--- src/rtl/cdc_command_scheduler.sv ---
// Round-robin arbiter that serialises multi-bit commands onto a toggle-handshake bus
// crossing into another clock domain: latch, hold for setup, flip toggle, await mirrored ack.
module cdc_command_scheduler #(
    parameter int NUM_REQ        = 4,
    parameter int DATA_WIDTH     = 32,
    parameter int SETUP_CYCLES   = 2,
    parameter int TIMEOUT_CYCLES = 1024,
    localparam int IDX_W         = (NUM_REQ > 1) ? $clog2(NUM_REQ) : 1
) (
    input  logic                          clock,
    input  logic                          reset,
    input  logic [NUM_REQ-1:0]            reqValid,
    input  logic [NUM_REQ*DATA_WIDTH-1:0] reqData,
    output logic [NUM_REQ-1:0]            reqReady,
    output logic [DATA_WIDTH-1:0]         busData,
    output logic                          busToggle,
    input  logic                          ackToggle,
    input  logic                          clearError,
    output logic                          busy,
    output logic [IDX_W-1:0]              lastGrant,
    output logic                          timeoutError
);

    localparam int SET_W = (SETUP_CYCLES > 1) ? $clog2(SETUP_CYCLES) : 1;
    localparam int TO_W  = (TIMEOUT_CYCLES > 1) ? $clog2(TIMEOUT_CYCLES) : 1;

    typedef enum logic [1:0] {IDLE, SETUP, WAIT_ACK, ERROR} state_t;

    state_t           state_reg;
    logic [IDX_W-1:0] rr_ptr_reg;
    logic [SET_W-1:0] setup_cnt_reg;
    logic [TO_W-1:0]  timeout_cnt_reg;

    logic [IDX_W-1:0] grant_idx;
    logic [IDX_W:0]   scan_idx;
    logic [IDX_W-1:0] ptr_next;
    logic             any_req;
    logic             timeout_hit;

    // Scan from the highest offset down so the requester closest to rr_ptr wins.
    always_comb begin
        any_req   = |reqValid;
        grant_idx = '0;
        scan_idx  = '0;
        for (int k = NUM_REQ - 1; k >= 0; k--) begin
            scan_idx = {1'b0, rr_ptr_reg} + (IDX_W+1)'(k);
            if (scan_idx >= (IDX_W+1)'(NUM_REQ))
                scan_idx = scan_idx - (IDX_W+1)'(NUM_REQ);
            if (reqValid[scan_idx[IDX_W-1:0]])
                grant_idx = scan_idx[IDX_W-1:0];
        end
    end

    assign ptr_next    = (lastGrant == IDX_W'(NUM_REQ - 1)) ? '0 : lastGrant + IDX_W'(1);
    assign timeout_hit = (TIMEOUT_CYCLES != 0) && (timeout_cnt_reg == TO_W'(TIMEOUT_CYCLES - 1));
    assign busy        = (state_reg != IDLE);

    always_ff @(posedge clock or posedge reset) begin
        if (reset) begin
            state_reg       <= IDLE;
            rr_ptr_reg      <= '0;
            setup_cnt_reg   <= '0;
            timeout_cnt_reg <= '0;
            reqReady        <= '0;
            busData         <= '0;
            busToggle       <= 1'b0;
            lastGrant       <= '0;
            timeoutError    <= 1'b0;
        end else begin
            reqReady <= '0;
            if (clearError)
                timeoutError <= 1'b0;
            case (state_reg)
                IDLE: begin
                    if (any_req) begin
                        busData       <= reqData[int'(grant_idx)*DATA_WIDTH +: DATA_WIDTH];
                        lastGrant     <= grant_idx;
                        reqReady      <= NUM_REQ'(1) << grant_idx;
                        setup_cnt_reg <= '0;
                        state_reg     <= SETUP;
                    end
                end
                SETUP: begin
                    if (setup_cnt_reg == SET_W'(SETUP_CYCLES - 1)) begin
                        busToggle       <= ~busToggle;
                        timeout_cnt_reg <= '0;
                        state_reg       <= WAIT_ACK;
                    end else begin
                        setup_cnt_reg <= setup_cnt_reg + SET_W'(1);
                    end
                end
                WAIT_ACK: begin
                    // A matching ack wins over a coincident timeout.
                    if (ackToggle == busToggle) begin
                        rr_ptr_reg <= ptr_next;
                        state_reg  <= IDLE;
                    end else if (timeout_hit) begin
                        timeoutError <= 1'b1;
                        state_reg    <= ERROR;
                    end else begin
                        timeout_cnt_reg <= timeout_cnt_reg + TO_W'(1);
                    end
                end
                ERROR: begin
                    if (clearError) begin
                        rr_ptr_reg <= ptr_next;
                        state_reg  <= IDLE;
                    end
                end
                default: state_reg <= IDLE;
            endcase
        end
    end

endmodule

--- config.mk ---
export PLATFORM = asap7
export DESIGN_NAME = cdc_command_scheduler
export DESIGN_NICKNAME = d
export VERILOG_FILES = /design/src/rtl/cdc_command_scheduler.sv
export SDC_FILE = /design/constraint.sdc
export NUM_CORES = 1
export LEC_CHECK = 0
export ABC_AREA = 1
export BUFFER_PORTS_ARGS = -buffer_cell BUFx2_ASAP7_75t_R
export CAP_MARGIN = 40
export CORE_ASPECT_RATIO = 1.2
export CORE_UTILIZATION = 50
export CORNER = TC
export CTS_CLUSTER_DIAMETER = 8
export DETAILED_ROUTE_END_ITERATION = 16
export GPL_TIMING_DRIVEN = 0
export PLACE_DENSITY = 0.79
export SLEW_MARGIN = 40
export SYNTH_ARGS = -nofsm -noshare
export SYNTH_HDL_FRONTEND = slang
export SYNTH_SLANG_ARGS = --single-unit
--- constraint.sdc ---
# times in ps, capacitances in fF
create_clock -name clock -period 470 [get_ports clock]
set_clock_uncertainty 10 [all_clocks]
set_input_delay 47 -clock clock [delete_from_list [all_inputs] [get_ports clock]]
set_output_delay 47 -clock clock [all_outputs]
set_load 1 [all_outputs]
==> results of run 1 <==
==> placed cells by master, fill, tap and decap left out <==
cell type | Yosys | layout
BUFx8_ASAP7_75t_R | 0 | 1
XOR2x2_ASAP7_75t_R | 5 | 5
BUFx3_ASAP7_75t_R | 5 | 5
XNOR2x2_ASAP7_75t_R | 3 | 3
AND3x1_ASAP7_75t_R | 35 | 35
AO22x1_ASAP7_75t_R | 1 | 1
INVx2_ASAP7_75t_R | 1 | 1
BUFx6f_ASAP7_75t_R | 1 | 1
BUFx10_ASAP7_75t_R | 0 | 1
OA211x2_ASAP7_75t_R | 2 | 2
TIEHIx1_ASAP7_75t_R | 1 | 55
OAI21x1_ASAP7_75t_R | 71 | 71
AOI21x1_ASAP7_75t_R | 41 | 41
OR3x1_ASAP7_75t_R | 3 | 3
NAND3x1_ASAP7_75t_R | 2 | 2
AND2x2_ASAP7_75t_R | 6 | 6
NOR2x2_ASAP7_75t_R | 2 | 2
INVx3_ASAP7_75t_R | 0 | 2
AO32x1_ASAP7_75t_R | 1 | 1
BUFx2_ASAP7_75t_R | 25 | 205
OA21x2_ASAP7_75t_R | 36 | 36
BUFx4_ASAP7_75t_R | 0 | 5
OR2x2_ASAP7_75t_R | 1 | 1
DFFASRHQNx1_ASAP7_75t_R | 55 | 55
AO21x1_ASAP7_75t_R | 18 | 18
NOR2x1_ASAP7_75t_R | 130 | 130
NOR3x1_ASAP7_75t_R | 1 | 1
INVx1_ASAP7_75t_R | 128 | 127
BUFx16f_ASAP7_75t_R | 0 | 2
NAND2x1_ASAP7_75t_R | 20 | 20
OAI22x1_ASAP7_75t_R | 1 | 1
AND4x1_ASAP7_75t_R | 2 | 2
==> power groups by stage <==
stage          registers (mW)  logic (mW)  clock network, mW
2_1_floorplan           0.252       0.856                  0
3_3_place_gp            0.256        1.01                  0
3_5_place_dp            0.256        1.03                  0
4_1_cts                 0.251        1.04             0.0812
5_1_grt                 0.254        1.08             0.0854
6_report                0.251        1.03             0.0811
==> cell usage after synthesis, drive strengths merged <==
library cell,instances
AND2,6
AND3,35
AND4,2
AO21,18
AO22,1
AO32,1
AOI21,41
BUF,31
DFFASRHQN,55
INV,129
NAND2,20
NAND3,2
NOR2,132
NOR3,1
OA21,36
OA211,2
OAI21,71
OAI22,1
OR2,1
OR3,3
TIEHI,1
XNOR2,3
XOR2,5
==> cells by family (layout without fill, tap and decap cells) <==
| family | after synthesis | in the layout |
|---|---|---|
| AO/OA/AOI/OAI | 171 | 171 |
| flip-flops | 55 | 55 |
| XOR/XNOR | 8 | 8 |
| other | 1 | 55 |
| buffers and inverters | 160 | 350 |
| AND/OR/NAND/NOR | 202 | 202 |
==> tightest hold or removal path: stages <==
cell and delay [ps]:
BUFx2_ASAP7_75t_R 15, BUFx2_ASAP7_75t_R 17, BUFx2_ASAP7_75t_R 19, INVx3_ASAP7_75t_R 11
==> stage by stage <==
| step | setup slack, ps | std cells |
|---|---|---|
| floorplan | 109 | 651 |
| CTS | 68.0 | 933 |
| global placement | 75.1 | 919 |
| global route | 52.1 | 933 |
| finish | 66.3 | 933 |
| detailed placement | 67.0 | 921 |
==> per-layer routing <==
metal | vias up | GRT usage | wire (um)
M1 | 2282 | - | -
M7 | - | 0 | 0
M3 | 377 | 0.232 | 817
M2 | 2942 | 0.209 | 522
M5 | 0 | 0.0467 | 115
M4 | 105 | 0.0507 | 200
M6 | 0 | 0 | 0
==> final cells by class <==
| type | instances | share of cell area |
|---|---|---|
| Timing Repair Buffer | 182 | 0.158 |
| Tap cell | 92 | 0.0308 |
| Buffer | 31 | 0.0276 |
| Sequential cell | 55 | 0.240 |
| Inverter | 129 | 0.0653 |
| Multi-Input combinational cell | 381 | 0.440 |
| Tie cell | 55 | 0.0276 |
| Clock buffer | 7 | 0.0102 |
| Clock inverter | 1 | 0.000838 |
==> final timing paths <==
path	start	to	slack [ps]	cells after the start
max reg2reg	rr_ptr_reg[0]	busData[16]	66	11
max	rr_ptr_reg[0]	busData[16]	66	11
min	reset	busData[13]	5	4
min in group clock	reqData[65]	busData[1]	8	5
min reg2reg	timeout_cnt_reg[8]	timeout_cnt_reg[8]	47	1
max in group asynchronous	reset	busData[26]	365	6
==> metrics.log, run 1 <==
INFO  metric finalMaxSlewViolations = 0
INFO  metric flip_flop_count_of_the_largest_register_all_copies_and_words_added = 32
INFO  metric grt.total_usage = 0.110
INFO  metric nFillCells = 732
INFO  metric min_period_over_period = 0.859
INFO  metric power.leakage = 59.5 nW
INFO  metric via_count_of_the_first_global_routing_pass = 5,976
INFO  metric sequentialPowerShare = 0.184
INFO  metric critPathMaxStageDelay = 82 ps
INFO  metric netlist.top_cell.by_area = DFFASRHQNx1_ASAP7_75t_R
INFO  metric worstSkewPairLatency = 60 ps
INFO  metric share_comb_of_total_power = 0.757
INFO  metric multi_input_comb_area = 38.3 um^2
INFO  metric ios = 177
INFO  metric place_area = 85.8 um^2
INFO  metric syn_area_per_cell = 0.113 um^2
INFO  metric vdd_ir_drop_max = 6890 uV
INFO  metric grt_max_degree = 28
INFO  metric first_pass_grt_wire_length = 2690 um
INFO  metric cts_setup_buffers = 0
INFO  metric detail_route.first_pass.iterations = 3
INFO  metric worstHoldPathType = input port to async pin
INFO  metric cts_tree = done
INFO  metric hold_viol = 0
INFO  metric dpl.hpwl = 1400 um
INFO  metric timing.critical_path.required = 503 ps
INFO  metric internal-power = 0.653 mW
INFO  metric clockRootBuffer = BUFx4_ASAP7_75t_R
INFO  metric numClockSinks = 55
INFO  metric synth-adder-area-share = 0
INFO  metric port_buffers = 176
INFO  metric run_status = finished, final reports clean
INFO  metric final_layout_size_suffix_gt1_frac = 0.331
INFO  metric drtAntennaViolNets = 0
INFO  metric grt_setup_unrepaired = no
INFO  metric max_freq = 2480 MHz
INFO  metric critical-path-slowest-cell = DFFASRHQNx1_ASAP7_75t_R
INFO  metric total_power = 1.37 mW
INFO  metric cts_max_path_buffers = 2
INFO  metric antenna-diode-count = 0
INFO  metric post_cts_resized = 0
INFO  metric clockPowerShare = 0.059
INFO  metric routed-via-count = 5,706
INFO  metric largest_family_of_logic_cells_by_synthesized_area = compound AO/OA/AOI/OAI gates
INFO  metric starting_utilization_of_the_core_area = 0.514
INFO  metric maxCapViolCount = 0
INFO  metric power.share.switching = 0.521
INFO  metric hold_fix_buffers_at_cts = 4
INFO  metric netlist_top_cells_area = DFFASRHQNx1_ASAP7_75t_R 31%, NOR2x1_ASAP7_75t_R 17%, OAI21x1_ASAP7_75t_R 12%, INVx1_ASAP7_75t_R 8.3%, AOI21x1_ASAP7_75t_R 7.1%
INFO  metric fp.dieArea = 185 um^2
INFO  metric crit_type = flop to flop
INFO  metric die-width = 12.6 um
INFO  metric net-switching-power = 0.712 mW
INFO  metric floorplan.rows = 46
INFO  metric power-per-cell-area = 15,700 mW/mm^2
INFO  metric drt_iter0_drc = 107
INFO  metric fin_crit = 404 ps
INFO  metric seq_area_frac_synth = 0.310
INFO  metric crit_path_end_kind = flop
INFO  metric hold_ws = 5.02 ps
INFO  metric syn_to_final_growth = 29.5%
INFO  metric die_y_extent = 14.7 um
INFO  metric nets_final = 976
INFO  metric total_negative_setup_slacks = 0 ps
INFO  metric timing.critical_path.buf_inv = 3
INFO  metric timing.max_slew.rel_slack = 0.766
INFO  metric worstPathMaxFanout = 10
INFO  metric worstMarginPinSlew = 74.9 ps
INFO  metric synth-compound-area-share = 0.282
INFO  metric sequential_cell_area = 20.8 um^2
INFO  metric clock_tree.htree_level_count = 2
INFO  metric synth-xor-area-share = 0.0191
INFO  metric clk_pin_slew = 31 ps
INFO  metric worstPathArrival = 436 ps
INFO  metric cts_made_buffers = 5
INFO  metric cp-start-kind = flop
INFO  metric yosys_warnings = 1
INFO  metric area_of_all_placed_cells_without_fillers = 87.0 um^2
INFO  metric cpLargestDelayFamily = simple AND/OR/NAND/NOR gates
INFO  metric routabilityCongestion = 0.568
INFO  metric netlist_area = 67.2 um^2
INFO  metric post_synthesis_sequential_element_count = 55
INFO  metric routedWlPerCell = 1.77 um
INFO  metric setup_failing_eps_final = 0
INFO  metric route.detailed.vias_per_inst = 6.12
INFO  metric postLayoutCoreUtil = 0.665
INFO  metric grt_overflow_total = 0
INFO  metric synth_simple_gate_area_frac = 0.268
INFO  metric yosys.cell_types.count = 27
INFO  metric drt_wl_total = 1660 um
INFO  metric core-area = 131 um^2
INFO  metric crit_chain = INVx2 -> NAND2x1 -> AOI21x1 -> NOR2x1 -> OAI21x1 -> NOR2x2 -> INVx1 -> BUFx2 -> AND3x1 -> OAI21x1 -> AOI21x1
INFO  metric postSynthCellCount = 597
INFO  metric synthDominantCellAreaShare = 0.310
INFO  metric post-route-drc-count = 0
No activity file was read; power rests on OpenSTA's default activity.
==> inputs of run 2 (changes only) <==
==> constraint.sdc (replaced) <==
# times in ps, capacitances in fF
create_clock -name clock -period 373 [get_ports clock]
set_clock_uncertainty 10 [all_clocks]
set_input_delay 37.3 -clock clock [delete_from_list [all_inputs] [get_ports clock]]
set_output_delay 37.3 -clock clock [all_outputs]
set_load 1 [all_outputs]
==> metrics.log, run 2 (same netlist as run 1, synthesis figures left out) <==
INFO  metric layout.cells.most_common_list = 228 x BUFx2_ASAP7_75t_R, 131 x NOR2x1_ASAP7_75t_R, 125 x INVx1_ASAP7_75t_R, 71 x OAI21x1_ASAP7_75t_R
INFO  metric cts_made_buffers = 5 (unchanged)
INFO  metric rr_worst_depth = 11 (unchanged)
INFO  metric antenna-diode-count = 0 (unchanged)
INFO  metric syn_to_final_growth = 38.2%
INFO  metric finalMaxSlewViolations = 0 (unchanged)
INFO  metric clock_tree.htree_level_count = 2 (unchanged)
INFO  metric die-width = 12.6 um (unchanged)
INFO  metric run_status = finished, violations left
INFO  metric floorplan.rows = 46 (unchanged)
INFO  metric nets_final = 1,036 (+6.1%)
INFO  metric timing.max_slew.rel_slack = 0.771 (+0.00509)
INFO  metric routabilityCongestion = 0.568 (unchanged)
INFO  metric crit_path_end_kind = flop
INFO  metric hold_ws = -0.578 ps (-5.60 ps)
INFO  metric vdd_ir_drop_max = 8710 uV (+26%)
INFO  metric detail_route.first_pass.iterations = 4 (+1)
INFO  metric drtAntennaViolNets = 0 (unchanged)
INFO  metric internal-power = 0.936 mW (+43%)
INFO  metric share_comb_of_total_power = 0.777 (+0.020)
INFO  metric clockRootBuffer = BUFx4_ASAP7_75t_R
INFO  metric total_power = 1.88 mW (+38%)
INFO  metric grt_setup_unrepaired = yes
INFO  metric max_freq = 2720 MHz (+9.6%)
INFO  metric numClockSinks = 55 (unchanged)
INFO  metric flip_flop_count_of_the_largest_register_all_copies_and_words_added = 32 (unchanged)
INFO  metric grt.total_usage = 0.113 (+0.00238)
INFO  metric min_to = busData[4]
INFO  metric mostFrequentLayoutCell = BUFx2_ASAP7_75t_R
INFO  metric worstPathMaxFanout = 10 (unchanged)
INFO  metric dpl.hpwl = 1400 um (unchanged)
INFO  metric nFillCells = 669 (-8.6%)
INFO  metric worstPathArrival = 402 ps (-34 ps)
INFO  metric place_area = 85.8 um^2 (unchanged)
INFO  metric area_of_all_placed_cells_without_fillers = 92.9 um^2 (+6.8%)
INFO  metric m4_length = 226 um (+13%)
INFO  metric drt_iter0_drc = 97 (-9.3%)
INFO  metric crit_type = flop to flop
INFO  metric ios = 177 (unchanged)
INFO  metric post-route-drc-count = 0 (unchanged)
INFO  metric core-area = 131 um^2 (unchanged)
INFO  metric drt_wl_total = 1790 um (+8.3%)
INFO  metric worstReg2RegStart = rr_ptr_reg[0]
INFO  metric worstSkewPairLatency = 60 ps (about the same)
INFO  metric fp.dieArea = 185 um^2 (unchanged)
INFO  metric clockPowerShare = 0.055 (-0.004)
INFO  metric multi_input_comb_area = 38.5 um^2 (+0.69%)
INFO  metric detailroute.wirelength.m3 = 921 um (+13%)
INFO  metric grt_overflow_total = 0 (unchanged)
INFO  metric timing.critical_path.required = 407 ps (-96 ps)
INFO  metric worstHoldPathType = input port to flop
INFO  metric grt_max_degree = 28 (unchanged)
INFO  metric maxCapViolCount = 0 (unchanged)
INFO  metric starting_utilization_of_the_core_area = 0.514 (unchanged)
INFO  metric net-switching-power = 0.944 mW (+33%)
INFO  metric crit-reg2reg-capture = busData[5]
INFO  metric first_pass_grt_wire_length = 2750 um (+2.4%)
INFO  metric route.detailed.vias_per_inst = 6.16 (+0.66%)
INFO  metric fin_crit = 368 ps (-35.5 ps)
INFO  metric via_count_of_the_first_global_routing_pass = 6,120 (+2.4%)
INFO  metric sequential_cell_area = 20.8 um^2 (unchanged)
INFO  metric cp-start-kind = flop
INFO  metric routedWlPerCell = 1.80 um (+1.7%)
INFO  metric port_buffers = 176 (unchanged)
INFO  metric die_y_extent = 14.7 um (unchanged)
INFO  metric power.share.switching = 0.502 (-0.0192)
INFO  metric hold_path_depth = 5
INFO  metric cts_max_path_buffers = 2 (unchanged)
INFO  metric hold_start = reqData[100]
INFO  metric routed-via-count = 6,113 (+7.1%)
INFO  metric clk_pin_slew = 33 ps (+2 ps)
INFO  metric setup_failing_eps_final = 0 (unchanged)
INFO  metric hold_viol = 7 (+7)
INFO  metric cts_tree = done
INFO  metric min_period_over_period = 0.987 (+0.128)
INFO  metric wirelength_m2 = 533 um (+2.1%)
INFO  metric sequentialPowerShare = 0.169 (-0.015)
INFO  metric worstMarginPinSlew = 73.2 ps (-1.63 ps)
INFO  metric power-per-cell-area = 20,200 mW/mm^2 (+29%)
INFO  metric r2r_slack = 5 ps (-61 ps)
INFO  metric power.leakage = 67.2 nW (+13%)
INFO  metric final_layout_size_suffix_gt1_frac = 0.380 (+0.0490)
INFO  metric violated_checks = negative hold slack
run 2: cell count changes in the layout (fill, tap and decap cells not counted):
cell	change
NAND2x2_ASAP7_75t_R	+3
BUFx3_ASAP7_75t_R	+21
BUFx2_ASAP7_75t_R	+23
NAND2x1_ASAP7_75t_R	-3
NOR2x1_ASAP7_75t_R	+1
INVx2_ASAP7_75t_R	+1
BUFx6f_ASAP7_75t_R	+6
INVx1_ASAP7_75t_R	-2
BUFx12f_ASAP7_75t_R	+1
BUFx4f_ASAP7_75t_R	+8
INVx3_ASAP7_75t_R	+1
run 2: worst max-delay path, stage by stage (launching register included):
cell                     delay, ps
DFFASRHQNx1_ASAP7_75t_R         84
BUFx3_ASAP7_75t_R               31
XOR2x2_ASAP7_75t_R              33
OAI21x1_ASAP7_75t_R             15
NAND2x1_ASAP7_75t_R             15
NOR2x1_ASAP7_75t_R              14
OAI21x1_ASAP7_75t_R             26
OAI21x1_ASAP7_75t_R             30
BUFx3_ASAP7_75t_R               41
OAI21x1_ASAP7_75t_R             21
NOR2x1_ASAP7_75t_R              15
AOI21x1_ASAP7_75t_R             13
run 2: metrics by stage:
step	setup TNS, ps	cells	util	worst slack (ps)
2_1_floorplan	0	651	-	11.7
3_3_place_gp	-626	919	0.651	-21.9
3_5_place_dp	-787	921	0.656	-30.0
4_1_cts	0	962	0.685	1.37
5_1_grt	-39.9	993	0.710	-6.62
6_report	0	993	0.710	4.85
run 2: final cells by class:
cell class,count,share of cell area
Buffer,31,0.0342
Clock buffer,7,0.00957
Clock inverter,1,0.000785
Inverter,129,0.0617
Multi-Input combinational cell,382,0.415
Sequential cell,55,0.224
Tap cell,92,0.0289
Tie cell,55,0.0259
Timing Repair Buffer,241,0.200
run 2: how the worst max path moves through the flow:
stage / startpoint / to / cells past startpoint / slack (ps)
2_1_floorplan: rr_ptr_reg[0] / busData[0] / 11 / 12
3_3_place_gp: rr_ptr_reg[0] / busData[8] / 12 / -22
3_5_place_dp: rr_ptr_reg[0] / busData[13] / 12 / -30
4_1_cts: rr_ptr_reg[0] / busData[20] / 11 / 1
5_1_grt: rr_ptr_reg[0] / busData[5] / 11 / -7
6_report: rr_ptr_reg[0] / busData[5] / 11 / 5
run 2: layer usage:
metal | share of wire | vias to the layer above | global-route usage
M1 | - | 2403 | -
M2 | 0.30 | 3173 | 0.214
M3 | 0.51 | 440 | 0.243
M4 | 0.13 | 97 | 0.0503
M5 | 0.062 | 0 | 0.0418
M6 | 0 | 0 | 0
M7 | 0 | - | 0
run 2: power groups by stage:
stage / clock network [mW] / registers, mW / logic (mW)
after global routing: 0.107 / 0.321 / 1.52
after detailed placement: 0 / 0.323 / 1.30
after CTS: 0.102 / 0.316 / 1.36
final: 0.103 / 0.317 / 1.46
after global placement: 0 / 0.322 / 1.28
after floorplan: 0 / 0.318 / 1.08
run 2: repair_timing:
| item | CTS | global route |
|---|---|---|
| resized for setup | 16 | 26 |
| hold endpoints to repair | 44 | 10 |
| setup endpoints to repair | 33 | 33 |
| gates cloned | 1 | 3 |
| hold buffers | 23 | 19 |
| setup buffers | 9 | 9 |
| pin swaps | 3 | 1 |
==> inputs of run 3 (changes only) <==
--- a/config.mk
+++ b/config.mk
@@ -15,6 +15,7 @@
 export DETAILED_ROUTE_END_ITERATION = 16
 export GPL_TIMING_DRIVEN = 0
 export PLACE_DENSITY = 0.79
+export RECOVER_POWER = 25
 export SLEW_MARGIN = 40
 export SYNTH_ARGS = -nofsm -noshare
 export SYNTH_HDL_FRONTEND = slang
==> metrics.log, run 3 (same netlist as run 1, synthesis figures left out) <==
INFO  metric timing.critical_path.required = 407 ps (about the same)
INFO  metric grt_max_degree = 28 (unchanged)
INFO  metric starting_utilization_of_the_core_area = 0.514 (unchanged)
INFO  metric first_pass_grt_wire_length = 2750 um (unchanged)
INFO  metric cp-start-kind = flop
INFO  metric power.leakage = 66.7 nW (-0.74%)
INFO  metric worstPathArrival = 402 ps (about the same)
INFO  metric place_ws = -30.0 ps (unchanged)
INFO  metric grt_overflow_total = 0 (unchanged)
INFO  metric dpl.hpwl = 1400 um (unchanged)
INFO  metric net-switching-power = 0.944 mW (about the same)
INFO  metric ios = 177 (unchanged)
INFO  metric run_status = finished, violations left
INFO  metric grt_setup_unrepaired = yes
INFO  metric clock_tree.htree_level_count = 2 (unchanged)
INFO  metric dpl.cell_count = 921 (unchanged)
INFO  metric internal-power = 0.935 mW (about the same)
INFO  metric route.detailed.vias_per_inst = 6.16 (unchanged)
INFO  metric antenna-diode-count = 0 (unchanged)
INFO  metric max_freq = 2720 MHz (unchanged)
INFO  metric worstPathMaxFanout = 10 (unchanged)
INFO  metric floorplan.rows = 46 (unchanged)
INFO  metric detail_route.first_pass.iterations = 4 (unchanged)
INFO  metric final.setup.worst_slack = 4.85 ps (unchanged)
INFO  metric min_period_over_period = 0.987 (unchanged)
INFO  metric port_buffers = 176 (unchanged)
INFO  metric die_y_extent = 14.7 um (unchanged)
INFO  metric nets_final = 1,036 (unchanged)
INFO  metric fp.dieArea = 185 um^2 (unchanged)
INFO  metric m4_length = 226 um (unchanged)
INFO  metric worstHoldPathType = input port to flop
INFO  metric maxCapViolCount = 0 (unchanged)
INFO  metric finalMaxSlewViolations = 0 (unchanged)
INFO  metric top_layer_used = M5
INFO  metric cts_tree = done
INFO  metric cts_max_path_buffers = 2 (unchanged)
INFO  metric nFillCells = 670 (+0.15%)
INFO  metric mostFrequentLayoutCell = BUFx2_ASAP7_75t_R
INFO  metric via_count_of_the_first_global_routing_pass = 6,120 (unchanged)
INFO  metric setup_failing_eps_final = 0 (unchanged)
INFO  metric cts_made_buffers = 5 (unchanged)
INFO  metric clockPowerShare = 0.055 (about the same)
INFO  metric share_comb_of_total_power = 0.777 (about the same)
INFO  metric violated_checks = negative hold slack
INFO  metric post-route-drc-count = 0 (unchanged)
INFO  metric detailroute.wirelength.m3 = 921 um (unchanged)
INFO  metric numClockSinks = 55 (unchanged)
INFO  metric core-area = 131 um^2 (unchanged)
INFO  metric worstSkewPairLatency = 60 ps (about the same)
INFO  metric wirelength_m2 = 533 um (unchanged)
INFO  metric vdd_ir_drop_max = 8710 uV (about the same)
INFO  metric die-width = 12.6 um (unchanged)
INFO  metric routabilityCongestion = 0.568 (unchanged)
INFO  metric worstMarginPinSlew = 130 ps (+56.5 ps)
INFO  metric power.share.switching = 0.502 (about the same)
INFO  metric syn_to_final_growth = 37.8%
INFO  metric drtAntennaViolNets = 0 (unchanged)
INFO  metric total_power = 1.88 mW (about the same)
INFO  metric routedWlPerCell = 1.80 um (unchanged)
INFO  metric hold_viol = 7 (unchanged)
INFO  metric final_layout_size_suffix_gt1_frac = 0.378 (-0.00111)
INFO  metric flip_flop_count_of_the_largest_register_all_copies_and_words_added = 32 (unchanged)
INFO  metric grt.total_usage = 0.113 (unchanged)
INFO  metric crit_path_end_kind = flop
INFO  metric hold_ws = -0.578 ps (unchanged)
INFO  metric layout.cells.most_common_list = 229 x BUFx2_ASAP7_75t_R, 131 x NOR2x1_ASAP7_75t_R, 126 x INVx1_ASAP7_75t_R, 71 x OAI21x1_ASAP7_75t_R
INFO  metric sequentialPowerShare = 0.169 (about the same)
INFO  metric drt_iter0_drc = 97 (unchanged)
INFO  metric timing.max_slew.rel_slack = 0.594 (-0.177)
INFO  metric drt_wl_total = 1790 um (unchanged)
INFO  metric routed-via-count = 6,113 (unchanged)
INFO  metric power-per-cell-area = 20,300 mW/mm^2 (+0.25%)
INFO  metric clk_pin_slew = 33 ps (about the same)
INFO  metric clockRootBuffer = BUFx4_ASAP7_75t_R
INFO  metric fin_crit = 368 ps (unchanged)
INFO  metric final_cell_count_no_fill = 993 (unchanged)
INFO  metric crit_type = flop to flop
INFO  metric postLayoutCoreUtil = 0.708 (-0.00212)
==> run 3: worst paths after layout <==
path | from | to | slack, ps | cells after the start
worst max-delay path | rr_ptr_reg[0] | busData[5] | 5 | 11
max in group asynchronous | reset | lastGrant[1] | 223 | 6
min in group asynchronous | reset | busData[13] | 13 | 5
worst min-delay path | reqData[100] | busData[4] | -0.6 | 5
worst min register to register | timeout_cnt_reg[8] | timeout_cnt_reg[8] | 47 | 1
worst max register to register | rr_ptr_reg[0] | busData[5] | 5 | 11
==> run 3: critical path, stage by stage (launching register included) <==
cell	delay [ps]
DFFASRHQNx1_ASAP7_75t_R	84
BUFx3_ASAP7_75t_R	31
XOR2x2_ASAP7_75t_R	33
OAI21x1_ASAP7_75t_R	15
NAND2x1_ASAP7_75t_R	15
NOR2x1_ASAP7_75t_R	14
OAI21x1_ASAP7_75t_R	26
OAI21x1_ASAP7_75t_R	30
BUFx3_ASAP7_75t_R	41
OAI21x1_ASAP7_75t_R	21
NOR2x1_ASAP7_75t_R	15
AOI21x1_ASAP7_75t_R	13
==> run 3: per-stage QoR <==
step           instance area [um^2]  setup TNS (ps)
6_report                       92.6               0
5_1_grt                        92.6           -39.9
4_1_cts                        89.6               0
3_5_place_dp                   85.8            -787
3_3_place_gp                   85.1            -626
2_1_floorplan                  69.6               0
==> run 3: repair_timing <==
action	in CTS	in global routing
endpoints found under the hold margin	44	10
setup endpoints to repair	33	33
setup buffers	9	9
pin swaps	3	1
hold buffers	23	19
cloned	1	3
gates resized for setup	16	26
==> run 3: per-layer routing <==
metal / track usage / up-vias
M2: 0.214 / 3173
M1: - / 2403
M6: 0 / 0
M3: 0.243 / 440
M4: 0.0503 / 97
M5: 0.0418 / 0
M7: 0 / -
==> run 3: layout make-up <==
| class | count | area (um^2) | area share |
|---|---|---|---|
| Multi-Input combinational cell | 382 | 38.5 | 0.416 |
| Sequential cell | 55 | 20.8 | 0.225 |
| Timing Repair Buffer | 241 | 18.3 | 0.198 |
| Inverter | 129 | 5.70 | 0.0615 |
| Buffer | 31 | 3.18 | 0.0343 |
| Tap cell | 92 | 2.68 | 0.0290 |
| Tie cell | 55 | 2.41 | 0.0260 |
| Clock buffer | 7 | 0.889 | 0.00960 |
| Clock inverter | 1 | 0.0729 | 0.000787 |
==> run 3: power by group through the flow <==
stage               Sequential [mW]  Combinational (mW)  Clock [mW]
floorplan                     0.318                1.08           0
global placement              0.322                1.28           0
detailed placement            0.323                1.30           0
CTS                           0.316                1.36       0.102
global route                  0.321                1.52       0.107
finish                        0.317                1.46       0.103
